--- config.mk ---
export PLATFORM = ihp-sg13g2
export DESIGN_NAME = axi_decerr_slave
export DESIGN_NICKNAME = d
export VERILOG_FILES = /design/src/rtl/axi_decerr_slave.sv
export SDC_FILE = /design/constraint.sdc
export NUM_CORES = 1
export LEC_CHECK = 0
export ABC_AREA = 1
export BUFFER_PORTS_ARGS = -buffer_cell sg13g2_buf_2
export CAP_MARGIN = 5
export CORE_UTILIZATION = 48
export CTS_BUF_LIST = sg13g2_buf_2
export CTS_CLUSTER_SIZE = 7
export DETAILED_ROUTE_END_ITERATION = 10
export PLACE_DENSITY = 0.85
export SKIP_LAST_GASP = 1
export SYNTH_ARGS = -nofsm -noshare
export SYNTH_HDL_FRONTEND = slang
export SYNTH_SLANG_ARGS = --single-unit
--- constraint.sdc ---
create_clock -name clk_i -period 5.6 [get_ports clk_i]
set_input_delay 0.84 -clock clk_i [delete_from_list [all_inputs] [get_ports clk_i]]
set_output_delay 0.84 -clock clk_i [all_outputs]
set_load 0.1 [all_outputs]
--- src/rtl/axi_decerr_slave.sv ---
// -----------------------------------------------------------------------------
// axi_decerr_slave
//   Default (no-match) port of the SoC crossbar. Every transaction routed here
//   has no home in the address map, so it is completed with DECERR, which keeps
//   the masters from hanging. The write and read paths are independent. Each
//   path holds one outstanding transaction. The block also keeps a sticky log of
//   the first faulting address, plus a saturating count of accepted AW/AR.
//
// Ports
//   clk_i, rst_i              clock, asynchronous active-high reset
//   aw_* / w_* / b_*          write address, data (payload ignored), response
//   ar_* / r_*                read address, read data (constant RespData)
//   fault_valid_o             sticky flag: a fault address is logged
//   fault_write_o             logged fault came from the write channel
//   fault_addr_o              logged fault address
//   fault_clr_i               clears fault_valid_o (a same-cycle capture wins)
//   err_cnt_o                 saturating count of AW + AR handshakes
// -----------------------------------------------------------------------------
`timescale 1ns/1ps
module axi_decerr_slave #(
  parameter int unsigned AddrWidth = 64,
  parameter int unsigned DataWidth = 64,
  parameter int unsigned IdWidth   = 6,
  parameter int unsigned CntWidth  = 16,
  parameter logic [DataWidth-1:0] RespData = 64'hBADC_AB1E_BADC_AB1E
) (
  input  logic                 clk_i,
  input  logic                 rst_i,
  // write address
  input  logic                 aw_valid_i,
  output logic                 aw_ready_o,
  input  logic [IdWidth-1:0]   aw_id_i,
  input  logic [AddrWidth-1:0] aw_addr_i,
  // write data
  input  logic                 w_valid_i,
  output logic                 w_ready_o,
  input  logic                 w_last_i,
  // write response
  output logic                 b_valid_o,
  input  logic                 b_ready_i,
  output logic [IdWidth-1:0]   b_id_o,
  output logic [1:0]           b_resp_o,
  // read address
  input  logic                 ar_valid_i,
  output logic                 ar_ready_o,
  input  logic [IdWidth-1:0]   ar_id_i,
  input  logic [AddrWidth-1:0] ar_addr_i,
  input  logic [7:0]           ar_len_i,
  // read data
  output logic                 r_valid_o,
  input  logic                 r_ready_i,
  output logic [IdWidth-1:0]   r_id_o,
  output logic [DataWidth-1:0] r_data_o,
  output logic [1:0]           r_resp_o,
  output logic                 r_last_o,
  // fault log and counter
  output logic                 fault_valid_o,
  output logic                 fault_write_o,
  output logic [AddrWidth-1:0] fault_addr_o,
  input  logic                 fault_clr_i,
  output logic [CntWidth-1:0]  err_cnt_o
);

  localparam int unsigned SumWidth = CntWidth + 1;

  typedef enum logic [1:0] {W_IDLE, W_DRAIN, W_RESP} w_state_e;
  typedef enum logic       {R_IDLE, R_DATA}          r_state_e;

  w_state_e               w_state_q;
  logic                   w_ready_q;
  logic                   b_valid_q;
  logic [IdWidth-1:0]     b_id_q;

  r_state_e               r_state_q;
  logic                   r_valid_q;
  logic [IdWidth-1:0]     r_id_q;
  logic [7:0]             r_len_q;
  logic [7:0]             r_cnt_q;

  logic                   fault_valid_q, fault_valid_d;
  logic                   fault_write_q, fault_write_d;
  logic [AddrWidth-1:0]   fault_addr_q,  fault_addr_d;
  logic [CntWidth-1:0]    err_cnt_q,     err_cnt_d;
  logic [SumWidth-1:0]    cnt_sum;

  logic aw_hs, w_hs, b_hs, ar_hs, r_hs;

  // Address channels are ready whenever their path is idle; the reset term
  // keeps them low while reset is held even though idle is the reset state.
  assign aw_ready_o = (w_state_q == W_IDLE) & ~rst_i;
  assign ar_ready_o = (r_state_q == R_IDLE) & ~rst_i;

  assign aw_hs = aw_valid_i & aw_ready_o;
  assign w_hs  = w_valid_i  & w_ready_q;
  assign b_hs  = b_valid_q  & b_ready_i;
  assign ar_hs = ar_valid_i & ar_ready_o;
  assign r_hs  = r_valid_q  & r_ready_i;

  // ---------------------------------------------------------------- write path
  always_ff @(posedge clk_i or posedge rst_i) begin
    if (rst_i) begin
      w_state_q <= W_IDLE;
      w_ready_q <= 1'b0;
      b_valid_q <= 1'b0;
      b_id_q    <= '0;
    end else begin
      case (w_state_q)
        W_IDLE: if (aw_hs) begin
          b_id_q    <= aw_id_i;
          w_ready_q <= 1'b1;
          w_state_q <= W_DRAIN;
        end
        // Beats are swallowed; only the last one moves us on.
        W_DRAIN: if (w_hs && w_last_i) begin
          w_ready_q <= 1'b0;
          b_valid_q <= 1'b1;
          w_state_q <= W_RESP;
        end
        W_RESP: if (b_hs) begin
          b_valid_q <= 1'b0;
          w_state_q <= W_IDLE;
        end
        default: begin
          w_ready_q <= 1'b0;
          b_valid_q <= 1'b0;
          w_state_q <= W_IDLE;
        end
      endcase
    end
  end

  // ----------------------------------------------------------------- read path
  always_ff @(posedge clk_i or posedge rst_i) begin
    if (rst_i) begin
      r_state_q <= R_IDLE;
      r_valid_q <= 1'b0;
      r_id_q    <= '0;
      r_len_q   <= '0;
      r_cnt_q   <= '0;
    end else begin
      case (r_state_q)
        R_IDLE: if (ar_hs) begin
          r_id_q    <= ar_id_i;
          r_len_q   <= ar_len_i;
          r_cnt_q   <= '0;
          r_valid_q <= 1'b1;
          r_state_q <= R_DATA;
        end
        // The counter stops at len, so len=255 yields 256 beats without wrapping.
        R_DATA: if (r_hs) begin
          if (r_cnt_q == r_len_q) begin
            r_valid_q <= 1'b0;
            r_state_q <= R_IDLE;
          end else begin
            r_cnt_q <= r_cnt_q + 8'd1;
          end
        end
        default: begin
          r_valid_q <= 1'b0;
          r_state_q <= R_IDLE;
        end
      endcase
    end
  end

  // ------------------------------------------------------ fault log and counter
  always_comb begin
    fault_valid_d = fault_valid_q;
    fault_write_d = fault_write_q;
    fault_addr_d  = fault_addr_q;
    // A clear in the same cycle as a new fault still records that fault.
    // On a simultaneous AW and AR, the write is the one recorded.
    if ((aw_hs | ar_hs) & (~fault_valid_q | fault_clr_i)) begin
      fault_valid_d = 1'b1;
      fault_write_d = aw_hs;
      fault_addr_d  = aw_hs ? aw_addr_i : ar_addr_i;
    end else if (fault_clr_i) begin
      fault_valid_d = 1'b0;
    end
  end

  // One extra bit catches the carry so that +2 from all-ones-minus-1 saturates.
  assign cnt_sum   = {1'b0, err_cnt_q} + SumWidth'(aw_hs) + SumWidth'(ar_hs);
  assign err_cnt_d = cnt_sum[CntWidth] ? {CntWidth{1'b1}} : cnt_sum[CntWidth-1:0];

  always_ff @(posedge clk_i or posedge rst_i) begin
    if (rst_i) begin
      fault_valid_q <= 1'b0;
      fault_write_q <= 1'b0;
      fault_addr_q  <= '0;
      err_cnt_q     <= '0;
    end else begin
      fault_valid_q <= fault_valid_d;
      fault_write_q <= fault_write_d;
      fault_addr_q  <= fault_addr_d;
      err_cnt_q     <= err_cnt_d;
    end
  end

  // ------------------------------------------------------------------- outputs
  assign w_ready_o     = w_ready_q;
  assign b_valid_o     = b_valid_q;
  assign b_id_o        = b_id_q;
  assign b_resp_o      = 2'b11;
  assign r_valid_o     = r_valid_q;
  assign r_id_o        = r_id_q;
  assign r_data_o      = RespData;
  assign r_resp_o      = 2'b11;
  assign r_last_o      = r_valid_q & (r_cnt_q == r_len_q);
  assign fault_valid_o = fault_valid_q;
  assign fault_write_o = fault_write_q;
  assign fault_addr_o  = fault_addr_q;
  assign err_cnt_o     = err_cnt_q;

endmodule

==> flow_summary.rst, run 1 <==
.. list-table::
   :header-rows: 1

   * - Metric
     - Value
   * - Worst setup path class
     - input pin to register
   * - Setup fix buffers added after clock tree synthesis
     - 0
   * - Antenna-violating nets left
     - 0
   * - Area delta synth->final
     - 29.0%
   * - Number of instances in the placed design
     - 928
   * - GR Util Metal3
     - between 10% and 20%
   * - Max Buffers Root-to-Sink
     - 3
   * - Number of DRC violations after detailed routing
     - 0
   * - Cell at the root of the clock tree
     - sg13g2_buf_2
   * - Total track usage
     - under 10%
   * - Cells after Synth
     - between 600 and 700
   * - Floorplan die height
     - 182 um
   * - Total Nets Final
     - around 1100
   * - Setup crit end kind
     - register
   * - Worst slew pin tran
     - 0.497 ns
   * - Total Die Area
     - about 0.033 sq mm
   * - Worst supply voltage drop on vdd
     - 3180 uV
   * - TritonCTS clock tree
     - done
   * - Mean routed wirelength per cell
     - between 20 and 25 um
   * - Die Wd
     - between 150 and 200 um
   * - Count of pins over their slew limit
     - 0
   * - I/O Pins
     - around 330
   * - Buffers on Ports
     - 256
   * - Failing checks
     - max-fanout violations
   * - Cell accounting for the most synthesized area
     - sg13g2_dfrbpq_1
   * - Max Cap Violations
     - 0
   * - Non-filler cells in the finished layout
     - roughly 1000
   * - Iteration count of the initial detailed-routing pass
     - 4
   * - Routed wire length
     - ~25 mm
   * - Post-synthesis mux area share
     - roughly 3.7%
   * - Synthesized area divided by synthesized cell count
     - 16.2 sq um
   * - Vias per Instance
     - ~5
   * - Detailed placer's ending HPWL
     - approximately 20 mm
   * - Power density of the placed cells
     - 295 mW/mm^2
   * - Placement row count
     - 38
   * - TritonCTS Buffers
     - 49
   * - Via Count
     - 5047
   * - Achievable Freq
     - 348 MHz
   * - Number of levels the H-tree was split into
     - 5
   * - Final period util
     - between 50% and 60%
   * - Metal2 demand-to-capacity share in global routing
     - around 24%
   * - Hold Fails Final Rpt
     - 0
   * - Result of the run
     - complete, but fails checks
   * - Remaining global-route overflow
     - 0
   * - Critical path launch point type
     - input pin
   * - Diodes inserted
     - 0
   * - Required time reported for the critical path endpoint
     - between 5 and 6 ns
   * - Sequential-to-total area share from yosys stat
     - a little over half
   * - N_taps
     - 0
   * - RSZ-0062 raised after global routing
     - false
   * - Clock skew
     - about 0.033 ns
   * - Fin Setup TNS
     - 0 ns
   * - Routing layer with the top usage in global route
     - Metal2
   * - Final setup violation count
     - 0
   * - CP max FO
     - 8
   * - Initial core utilization
     - ~49%
   * - Area fraction of the dominant cell type after synthesis
     - a little over half
   * - Clock sink total
     - between 100 and 150
   * - Hold Path Class
     - register to register
   * - Initial antenna violation count
     - 0
   * - Worst endpoint data arrival time
     - between 3 and 4 ns
   * - Synth Register Bits
     - 116
   * - Global routing usage on Metal4
     - 0%
   * - Leading post-synthesis cells by cell area
     - sg13g2_dfrbpq_1, sg13g2_buf_1, sg13g2_o21ai_1
   * - Netlist area before placement
     - slightly above 0.01 sq mm
   * - Final min period
     - 2.88 ns
   * - Compound-Gate Fraction of Synth Area
     - between 10% and 20%
   * - Via count of the first global-routing pass
     - 5253
   * - Core box area
     - 0.0210 sq mm
   * - Number of max-fanout violations in the final report
     - 1
   * - Global-route wire length before repair
     - 36.3 mm
   * - Filler cell count
     - between 1000 and 1500
   * - Simple-Gate Fraction of Synth Area
     - between 15 and 20%
   * - Netlist cell types
     - 28
   * - Leakage power summed over all cells
     - ~550 nW
   * - Count of routing violations after the opening detailed-route iteration
     - roughly 190
   * - Worst max-slew margin expressed relative to the limit
     - around 80%
   * - Fraction of synthesized cell area in xor and xnor cells
     - under 10%
   * - Fraction of layout cells with a size suffix above 1
     - between 30% and 40%
   * - Warnings from Yosys
     - 1
   * - Largest net degree at the start of global routing
     - 17
   * - Dominant combinational cell family by area after synthesis
     - simple AND/OR/NAND/NOR gates
   * - Number of gates resized after cts
     - 0
   * - Clock-pin slew on the worst setup and hold paths
     - about 0.040 ns
   * - Routability cong.
     - 0.603
   * - Hold-fix buffers at CTS
     - 0
   * - Clock latency on the worst-skew pair
     - about 0.42 ns
where the power goes:
part | internal (mW) | total [mW] | switching (mW)
combinational | 0.392 | 1.86 | 1.46
clock | 0.177 | 0.390 | 0.212
sequential | 1.58 | 1.71 | 0.133
cells in the final DEF, fill, tap and decap left out, types with 3 or more instances in the layout:
| cell type | count |
|---|---|
| sg13g2_nor2b_1 | 3 |
| sg13g2_nor2_2 | 3 |
| sg13g2_dfrbpq_1 | 116 |
| sg13g2_inv_1 | 40 |
| sg13g2_buf_1 | 67 |
| sg13g2_nand4_1 | 5 |
| sg13g2_a21oi_1 | 72 |
| sg13g2_tiehi | 42 |
| sg13g2_nor3_2 | 3 |
| sg13g2_a21o_1 | 3 |
| sg13g2_tielo | 26 |
| sg13g2_mux2_1 | 21 |
| sg13g2_o21ai_1 | 73 |
| sg13g2_nor2_1 | 72 |
| sg13g2_nand3_1 | 7 |
| sg13g2_xor2_1 | 6 |
| sg13g2_nor3_1 | 6 |
| sg13g2_nand2b_1 | 71 |
| sg13g2_nand2_1 | 21 |
| sg13g2_nand2_2 | 13 |
| sg13g2_xnor2_1 | 10 |
| sg13g2_buf_2 | 305 |
area by class of cell:
type                       instances  area, sq um  share of cell area [%]
sequential                       116         5680                    42.4
multi-input combinational        393         3760                    28.0
timing repair buffer             323         2810                    21.0
tie                               68          494                    3.68
clock buffer                      49          445                    3.32
inverter                          28          152                    1.14
clock inverter                    12         65.3                   0.487
metrics by stage:
stage	worst slack, ns	util, %	hold WS, ns	instance area [sq um]	total power [mW]
floorplan	1.20	-	0.293	10900	3.18
global placement	2.53	61.3	0.290	12900	3.56
detailed placement	2.34	61.3	0.293	12900	3.58
CTS	2.76	63.7	0.307	13400	3.97
global route	2.54	63.7	0.323	13400	4.12
finish	2.72	63.7	0.303	13400	3.96
cell usage after synthesis:
master           number
sg13g2_a21o_1         3
sg13g2_a21oi_1       72
sg13g2_a21oi_2        1
sg13g2_a22oi_1        1
sg13g2_buf_1        101
sg13g2_buf_2          1
sg13g2_buf_4          1
sg13g2_buf_8          1
sg13g2_dfrbpq_1     116
sg13g2_inv_1         28
sg13g2_mux2_1        21
sg13g2_nand2_1       21
sg13g2_nand2_2       13
sg13g2_nand2b_1      71
sg13g2_nand3_1        7
sg13g2_nand4_1        5
sg13g2_nor2_1        72
sg13g2_nor2_2         3
sg13g2_nor2b_1        3
sg13g2_nor2b_2        1
sg13g2_nor3_1         6
sg13g2_nor3_2         3
sg13g2_nor4_1         1
sg13g2_o21ai_1       73
sg13g2_tiehi          1
sg13g2_tielo          1
sg13g2_xnor2_1       10
sg13g2_xor2_1         6
sequential cells by signal (all words and copies together), names as in the netlist:
register,cells
fault_addr_o,64
err_cnt_o,16
r_cnt_q,8
r_len_q,8
b_id_o,6
r_id_o,6
w_state_q,2
b_valid_o,1
fault_valid_o,1
fault_write_o,1
r_state_q,1
r_valid_o,1
w_ready_o,1
kinds of logic after synthesis:
logic type      after synthesis
compound gates              150
xor+xnor                     16
buf+inv                     132
flops                       116
mux                          21
other cells                   2
simple gates                206
worst paths after layout:
check | from | depth (start not counted) | endpoint | slack [ns]
worst max-delay path | rst_i | 13 | err_cnt_o[3] | 2.72
worst min-delay path | fault_addr_o[49] | 2 | fault_addr_o[49] | 0.30
worst max register to register | r_state_q | 12 | err_cnt_o[3] | 2.99
worst min register to register | fault_addr_o[49] | 2 | fault_addr_o[49] | 0.30
max in group asynchronous | rst_i | 7 | fault_addr_o[35] | 3.78
min in group asynchronous | rst_i | 3 | r_len_q[0] | 0.88
critical path: stages:
cell and delay (ns):
sg13g2_buf_2 0.06, sg13g2_inv_1 0.05, sg13g2_nand2_2 0.06, sg13g2_nor2b_2 0.09, sg13g2_a21oi_2 0.10, sg13g2_nor3_2 0.13, sg13g2_nand4_1 0.27, sg13g2_nor3_2 0.22
sg13g2_nand4_1 0.28, sg13g2_nor3_2 0.22, sg13g2_nand4_1 0.48, sg13g2_buf_1 0.27, sg13g2_nand2_1 0.06
metal layers:
layer	vias to the layer above	wire (um)
Metal4	0	345
Metal2	2243	13400
Metal5	-	0
Metal1	2736	-
Metal3	68	11000
No activity file was read; power rests on OpenSTA's default activity.
==> run 2, diff against run 1 <==
- clock period: 5.6 -> 2.94 ns (I/O delays scaled with it)
==> run 2 against run 1 <==
The run still ends with max-fanout violations unresolved. Global-route usage about the same. Utilization about the same. Clock-buffer cell count unchanged. Worst setup slack lost 2.3 ns. First-iteration DRC count grew 33%. Clock power is 91% higher. Non-clock buffer count stayed put. Die area is the same. Sequential power is 91% higher. Worst hold slack lost 0.064 ns. Critical endpoint is now err_cnt_o[2]. Largest cell class unchanged. Largest power group unchanged. Highest routed layer unchanged.
==> flow_summary.rst, run 2 (synthesis results as in run 1) <==
.. list-table::
   :header-rows: 1

   * - Metric
     - Value
   * - Core box area
     - 0.0210 sq mm (unchanged)
   * - Mean routed wirelength per cell
     - 24.9 um (-0.12%)
   * - Total Nets Final
     - 1136 (unchanged)
   * - N_taps
     - 0 (unchanged)
   * - Worst slew pin tran
     - 0.490 ns (-0.00686 ns)
   * - Initial core utilization
     - 49.4% (unchanged)
   * - Worst Slack Setup Final
     - 0.409 ns (-2.32 ns)
   * - Summed area of non-filler cells in the final layout
     - 0.0134 sq mm (about the same)
   * - Clock-pin slew on the worst setup and hold paths
     - 0.06 ns (+0.02 ns)
   * - WHS
     - 0.239 ns (-0.0640 ns)
   * - Buffers on Ports
     - 256 (unchanged)
   * - Via Count
     - 5034 (-0.26%)
   * - Number of instances in the placed design
     - 928 (unchanged)
   * - RSZ-0062 raised after global routing
     - false
   * - Switching part of the total
     - 45.7% (about the same)
   * - Critical R2R Capture
     - err_cnt_o[2]
   * - Placement row count
     - 38 (unchanged)
   * - Count of routing violations after the opening detailed-route iteration
     - 254 (+33%)
   * - Power dissipated by switching net loads
     - 3.45 mW (+91%)
   * - Clock network fraction of total power
     - 9.9% (about the same)
   * - Worst supply voltage drop on vdd
     - 4640 uV (+46%)
   * - Setup crit end kind
     - register
   * - Routed wire length
     - 24.6 mm (-0.12%)
   * - Number of levels the H-tree was split into
     - 5 (unchanged)
   * - Vias per Instance
     - 5.09 (-0.26%)
   * - Number of cells traversed by the worst register-to-register path
     - 12 (unchanged)
   * - Clock sink total
     - 116 (unchanged)
   * - Min-Delay Startpoint
     - ar_id_i[3]
   * - Max Cap Violations
     - 0 (unchanged)
   * - Detailed placer's ending HPWL
     - 20.3 mm (-0.18%)
   * - GR Util Metal3
     - 15.5% (+0.32 points)
   * - I/O Pins
     - 325 (unchanged)
   * - Most used cells in the layout excluding fill and tap cells
     - sg13g2_buf_2, sg13g2_dfrbpq_1, sg13g2_o21ai_1
   * - Achievable Freq
     - 395 MHz
   * - Place WS
     - 0.141 ns (-2.20 ns)
   * - Fraction of layout cells with a size suffix above 1
     - 33.2% (+0.20 points)
   * - Number of gates resized after cts
     - 0 (unchanged)
   * - Hold Path Class
     - input pin to register
   * - Routing layer with the top usage in global route
     - Metal2
   * - Cell internal power dissipation
     - 4.10 mW (+91%)
   * - Leakage power summed over all cells
     - 560 nW (+2.1%)
   * - Final min period
     - around 2.5 ns
   * - Metal2 demand-to-capacity share in global routing
     - 23.9% (-0.42 points)
   * - Clock skew
     - 0.0171 ns (-0.0157 ns)
   * - Critical path launch point type
     - register
   * - Worst endpoint data arrival time
     - 2.80 ns (-0.34 ns)
   * - Die Wd
     - 182 um (unchanged)
   * - Routability cong.
     - 0.599 (-0.65%)
   * - Hold Path Stages
     - 2 (unchanged)
   * - Flip-flop count of the largest register after layout
     - 64 (unchanged)
   * - Max Buffers Root-to-Sink
     - 3 (unchanged)
   * - Overall power
     - 7.55 mW (+91%)
   * - Post-route core utilization
     - 63.8% (about the same)
   * - Iteration count of the initial detailed-routing pass
     - 4 (unchanged)
   * - Fin Setup TNS
     - 0 ns (unchanged)
   * - Total Die Area
     - 0.0332 sq mm (unchanged)
   * - Worst max-slew margin expressed relative to the limit
     - 80.5% (+0.27 points)
   * - Antenna-violating nets left
     - 0 (unchanged)
   * - TritonCTS Buffers
     - 49 (unchanged)
   * - Hold-fix buffers at CTS
     - 0 (unchanged)
   * - CP max FO
     - 8 (unchanged)
   * - Endpoint of the worst hold path
     - r_id_o[3]
   * - Cell at the root of the clock tree
     - sg13g2_buf_2
   * - Total track usage
     - 9.63% (about the same)
   * - Share of power burned in registers
     - 43.2% (about the same)
   * - Floorplan die height
     - 182 um (unchanged)
   * - Non-filler cells in the finished layout
     - 989 (unchanged)
   * - Area delta synth->final
     - 29.1% (about the same)
   * - Global routing usage on Metal4
     - 0.0271% (+0.027 points)
   * - Initial antenna violation count
     - 0 (unchanged)
   * - Clock latency on the worst-skew pair
     - 0.40 ns (-0.02 ns)
   * - Number of max-fanout violations in the final report
     - 1 (unchanged)
   * - Global-route wire length before repair
     - 36.5 mm (+0.58%)
   * - Diodes inserted
     - 0 (unchanged)
   * - Setup fix buffers added after clock tree synthesis
     - 0 (unchanged)
   * - Most frequent standard cell in the layout excluding fill and tap cells
     - sg13g2_buf_2
   * - Number of DRC violations after detailed routing
     - 0 (unchanged)
   * - Final setup violation count
     - 0 (unchanged)
   * - Result of the run
     - complete, but fails checks
   * - Hold Fails Final Rpt
     - 0 (unchanged)
   * - Setup slack, reg-to-reg
     - 0.41 ns (-2.58 ns)
   * - TritonCTS clock tree
     - done
   * - Final period util
     - 86.1%
   * - Power share of the combinational group
     - 46.9% (about the same)
   * - Largest net degree at the start of global routing
     - 17 (unchanged)
   * - Failing checks
     - max-fanout violations
   * - Required time reported for the critical path endpoint
     - 3.21 ns (-2.65 ns)
   * - Worst setup path class
     - register to register
   * - Count of pins over their slew limit
     - 0 (unchanged)
   * - Via count of the first global-routing pass
     - 5278 (+0.48%)
   * - Power density of the placed cells
     - 563 mW/mm^2 (+91%)
   * - Reg2Reg Launch Point
     - r_state_q
   * - Post-Place Cell Area
     - 0.0129 sq mm (about the same)
   * - Remaining global-route overflow
     - 0 (unchanged)
## run 2: worst max path at each step
stage              start       endpoint  slack (ns)  cells after the start
2_1_floorplan      rst_i  err_cnt_o[13]        0.32                     14
3_3_place_gp       rst_i   err_cnt_o[2]        0.30                     13
3_5_place_dp       rst_i   err_cnt_o[2]        0.14                     13
4_1_cts        r_state_q   err_cnt_o[2]        0.41                     12
5_1_grt        r_state_q   err_cnt_o[2]        0.15                     12
6_report       r_state_q   err_cnt_o[2]        0.41                     12
## run 2: final cells by class
type | instances | area [sq um]
Fill cell | 1056 | 7620
Sequential cell | 116 | 5680
Multi-Input combinational cell | 393 | 3760
Timing Repair Buffer | 323 | 2810
Tie cell | 68 | 494
Clock buffer | 49 | 445
Inverter | 28 | 158
Clock inverter | 12 | 65.3
## run 2: worst max-delay path: stages, from the launching register on
cell and delay [ns]:
sg13g2_dfrbpq_1 0.23, sg13g2_nor2_2 0.09, sg13g2_nand2_2 0.07, sg13g2_nor2_2 0.08, sg13g2_a21oi_2 0.06, sg13g2_nor3_2 0.12, sg13g2_nand4_1 0.26, sg13g2_nor3_2 0.21
sg13g2_nand4_1 0.30, sg13g2_nor3_2 0.22, sg13g2_nand4_1 0.47, sg13g2_buf_2 0.25, sg13g2_nand2_1 0.06
## run 2: layer usage
| metal | routed length (um) | share of wire, % |
|---|---|---|
| Metal4 | 365 | 1.5 |
| Metal5 | 0 | 0 |
| Metal2 | 13400 | 54 |
| Metal3 | 10900 | 44 |
## run 2: power groups by stage
stage | combinational, mW | clock, mW | sequential, mW
detailed placement | 3.54 | 0 | 3.29
global route | 3.70 | 0.841 | 3.31
global placement | 3.50 | 0 | 3.27
floorplan | 0.923 | 0 | 5.12
CTS | 3.55 | 0.757 | 3.26
finish | 3.54 | 0.746 | 3.26
==> run 3, diff against run 2 <==
- CORE_MARGIN: default -> 20
==> run 3 against run 2 <==
The flow still finishes with violations (max-fanout violations). Non-clock buffer count up 3. Worst setup slack worse by 0.017 ns. Register-to-register slack worse by 0.02 ns. Critical path depth unchanged. Routed wire length up 7.4%. Power up 0.50%. Maximum frequency down 0.69%. Clock power up 0.8%. Clock-buffer cell count unchanged. Highest routed layer unchanged.
==> flow_summary.rst, run 3 (synthesis results as in run 1) <==
.. list-table::
   :header-rows: 1

   * - Metric
     - Value
   * - Leakage power summed over all cells
     - 561 nW (+0.12%)
   * - Fin Setup TNS
     - 0 ns (unchanged)
   * - N_taps
     - 0 (unchanged)
   * - Length of routed wiring on Metal2
     - 14.0 mm (+4.8%)
   * - Cell at the root of the clock tree
     - sg13g2_buf_2
   * - Place WS
     - 0.130 ns (-0.0113 ns)
   * - Number of gates resized after cts
     - 0 (unchanged)
   * - Failing checks
     - max-fanout violations
   * - Hold Path Stages
     - 2 (unchanged)
   * - Endpoint of the worst hold path
     - b_id_o[2]
   * - Max Buffers Root-to-Sink
     - 3 (unchanged)
   * - Worst endpoint data arrival time
     - 2.83 ns (+0.03 ns)
   * - Worst setup path class
     - register to register
   * - Routability cong.
     - 0.603 (+0.70%)
   * - Worst slew pin tran
     - 0.449 ns (-0.0410 ns)
   * - Final min period
     - 2.55 ns (+0.0175 ns)
   * - TritonCTS clock tree
     - done
   * - Summed area of non-filler cells in the final layout
     - 0.0134 sq mm (+0.15%)
   * - Worst supply voltage drop on vdd
     - 6310 uV (+36%)
   * - Largest net degree at the start of global routing
     - 17 (unchanged)
   * - Diodes inserted
     - 0 (unchanged)
   * - Reg2Reg Launch Point
     - w_state_q[1]
   * - TritonCTS Buffers
     - 49 (unchanged)
   * - Vias per Instance
     - 5.11 (+0.41%)
   * - Clock latency on the worst-skew pair
     - 0.41 ns (about the same)
   * - Register Area
     - 0.00568 sq mm (unchanged)
   * - Number of stages on the worst setup path
     - 12 (unchanged)
   * - RSZ-0062 raised after global routing
     - false
   * - Routed wire length
     - 26.5 mm (+7.4%)
   * - Count of routing violations after the opening detailed-route iteration
     - 186 (-27%)
   * - CP max FO
     - 7 (-1)
   * - Number of levels the H-tree was split into
     - 5 (unchanged)
   * - Number of max-fanout violations in the final report
     - 1 (unchanged)
   * - Count of pins over their slew limit
     - 0 (unchanged)
   * - Antenna-violating nets left
     - 0 (unchanged)
   * - Clock sink total
     - 116 (unchanged)
   * - Hold-fix buffers at CTS
     - 0 (unchanged)
   * - Critical path launch point type
     - register
   * - Initial core utilization
     - 49.2% (-0.16 points)
   * - Clock skew
     - 0.0216 ns (+0.00456 ns)
   * - CP cell instances
     - nor2_2, nand2_2, nor2b_2, a21oi_2, nor3_2, nand4_1, nor3_2, nand4_1, nor3_2, nand4_1, buf_1, nand2_1
   * - Area delta synth->final
     - 29.3%
   * - Metal4 routed wirelength
     - 413 um (+13%)
   * - Fraction of layout cells with a size suffix above 1
     - 33.0% (-0.20 points)
   * - Floorplan die height
     - 187 um (+2.7%)
   * - Total Nets Final
     - 1139 (+0.26%)
   * - Post-route core utilization
     - 63.7% (-0.11 points)
   * - Critical path's top delay family
     - simple AND/OR/NAND/NOR gates
   * - Total Die Area
     - 0.0350 sq mm (+5.6%)
   * - Critical R2R Capture
     - err_cnt_o[1]
   * - Power density of the placed cells
     - 565 mW/mm^2 (+0.35%)
   * - Number of cells traversed by the worst register-to-register path
     - 12 (unchanged)
   * - Die Wd
     - 187 um (+2.7%)
   * - Final period util
     - 86.7% (+0.59 points)
   * - Mean routed wirelength per cell
     - 26.7 um (+7.1%)
   * - Required time reported for the critical path endpoint
     - 3.22 ns (about the same)
   * - Delay contributed by the slowest stage of the critical path
     - 0.38 ns (-0.09 ns)
   * - Setup fix buffers added after clock tree synthesis
     - 0 (unchanged)
   * - Flip-flop count of the largest register after layout
     - 64 (unchanged)
   * - Achievable Freq
     - 392 MHz (-0.69%)
   * - Clock-pin slew on the worst setup and hold paths
     - 0.06 ns (about the same)
   * - Result of the run
     - complete, but fails checks
   * - Placement row count
     - 38 (unchanged)
   * - Max Cap Violations
     - 0 (unchanged)
   * - Amount of wire on Metal3 after detailed routing
     - 12.0 mm (+10%)
   * - Iteration count of the initial detailed-routing pass
     - 4 (unchanged)
   * - Detailed placer's ending HPWL
     - 21.8 mm (+7.4%)
   * - Total area of multi-input combinational cells
     - 0.00376 sq mm (unchanged)
   * - Initial antenna violation count
     - 0 (unchanged)
   * - Worst Slack Setup Final
     - 0.392 ns (-0.0175 ns)
   * - Buffers on Ports
     - 256 (unchanged)
   * - Via count of the first global-routing pass
     - 5307 (+0.55%)
   * - Global-route wire length before repair
     - 38.1 mm (+4.3%)
   * - Setup slack, reg-to-reg
     - 0.39 ns (-0.02 ns)
   * - Post-Place Cell Area
     - 0.0129 sq mm (+0.16%)
   * - I/O Pins
     - 325 (unchanged)
   * - Hold Path Class
     - input pin to register
   * - CP max stage cell
     - sg13g2_nand4_1
   * - Most used cells in the layout excluding fill and tap cells
     - sg13g2_buf_2, sg13g2_dfrbpq_1, sg13g2_o21ai_1
   * - Filler cell count
     - 1079 (+2.2%)
   * - Overall power
     - 7.58 mW (+0.50%)
   * - Most frequent standard cell in the layout excluding fill and tap cells
     - sg13g2_buf_2
   * - Via Count
     - 5070 (+0.72%)
   * - Remaining global-route overflow
     - 0 (unchanged)
   * - Buffering stage count on the worst path with inverters included
     - 1 (unchanged)
   * - Setup crit end kind
     - register
   * - Final setup violation count
     - 0 (unchanged)
   * - Core box area
     - 0.0211 sq mm (+0.33%)
   * - Min-Delay Startpoint
     - aw_id_i[2]
   * - Hold Fails Final Rpt
     - 0 (unchanged)
   * - Total track usage
     - 9.84% (+0.22 points)
   * - Worst max-slew margin expressed relative to the limit
     - 82.1% (+1.6 points)
   * - Number of DRC violations after detailed routing
     - 0 (unchanged)
[run 3: cell types whose count changed in the layout (fill, tap and decap cells not counted)]
cell          delta
sg13g2_buf_1     +4
sg13g2_buf_2     -1
[run 3: layout make-up]
class                   count  area share [%]
tie cells                  68            3.67
clock inverters            12           0.486
flip-flops and latches    116            42.3
clock buffers              49            3.31
inverters                  28            1.18
multi-input cells         393            28.0
repair buffers            326            21.1
[run 3: worst max-delay path by stage]
stage / to / start / slack [ns]
floorplan: err_cnt_o[13] / rst_i / 0.32
global placement: err_cnt_o[0] / rst_i / 0.28
detailed placement: err_cnt_o[1] / rst_i / 0.13
CTS: err_cnt_o[2] / w_state_q[1] / 0.41
global route: err_cnt_o[3] / w_state_q[1] / 0.04
finish: err_cnt_o[1] / w_state_q[1] / 0.39
[run 3: through the flow]
stage          hold slack [ns]  std cells
2_1_floorplan            0.293        709
3_3_place_gp             0.290        931
3_5_place_dp             0.293        931
4_1_cts                  0.206        992
5_1_grt                  0.167        992
6_report                 0.219        992
[run 3: worst register-to-register path, delay by kind of cell (launching register included)]
family          cells  stage delay (ns)
simple gates       10             1.86
buf+inv             1             0.24
flops               1             0.21
compound gates      1             0.12
[run 3: power breakdown]
part / switching (mW) / internal (mW)
combinational: 2.82 / 0.752
clock: 0.414 / 0.338
sequential: 0.248 / 3.01
total: 3.49 / 4.10
[run 3: layer usage]
layer / global-route usage (%) / part of all wire (%) / vias up
Metal4: 0.0778 / 1.6 / 0
Metal1: - / - / 2741
Metal5: 0 / 0 / -
Metal2: 24.3 / 53 / 2261
Metal3: 15.9 / 46 / 68
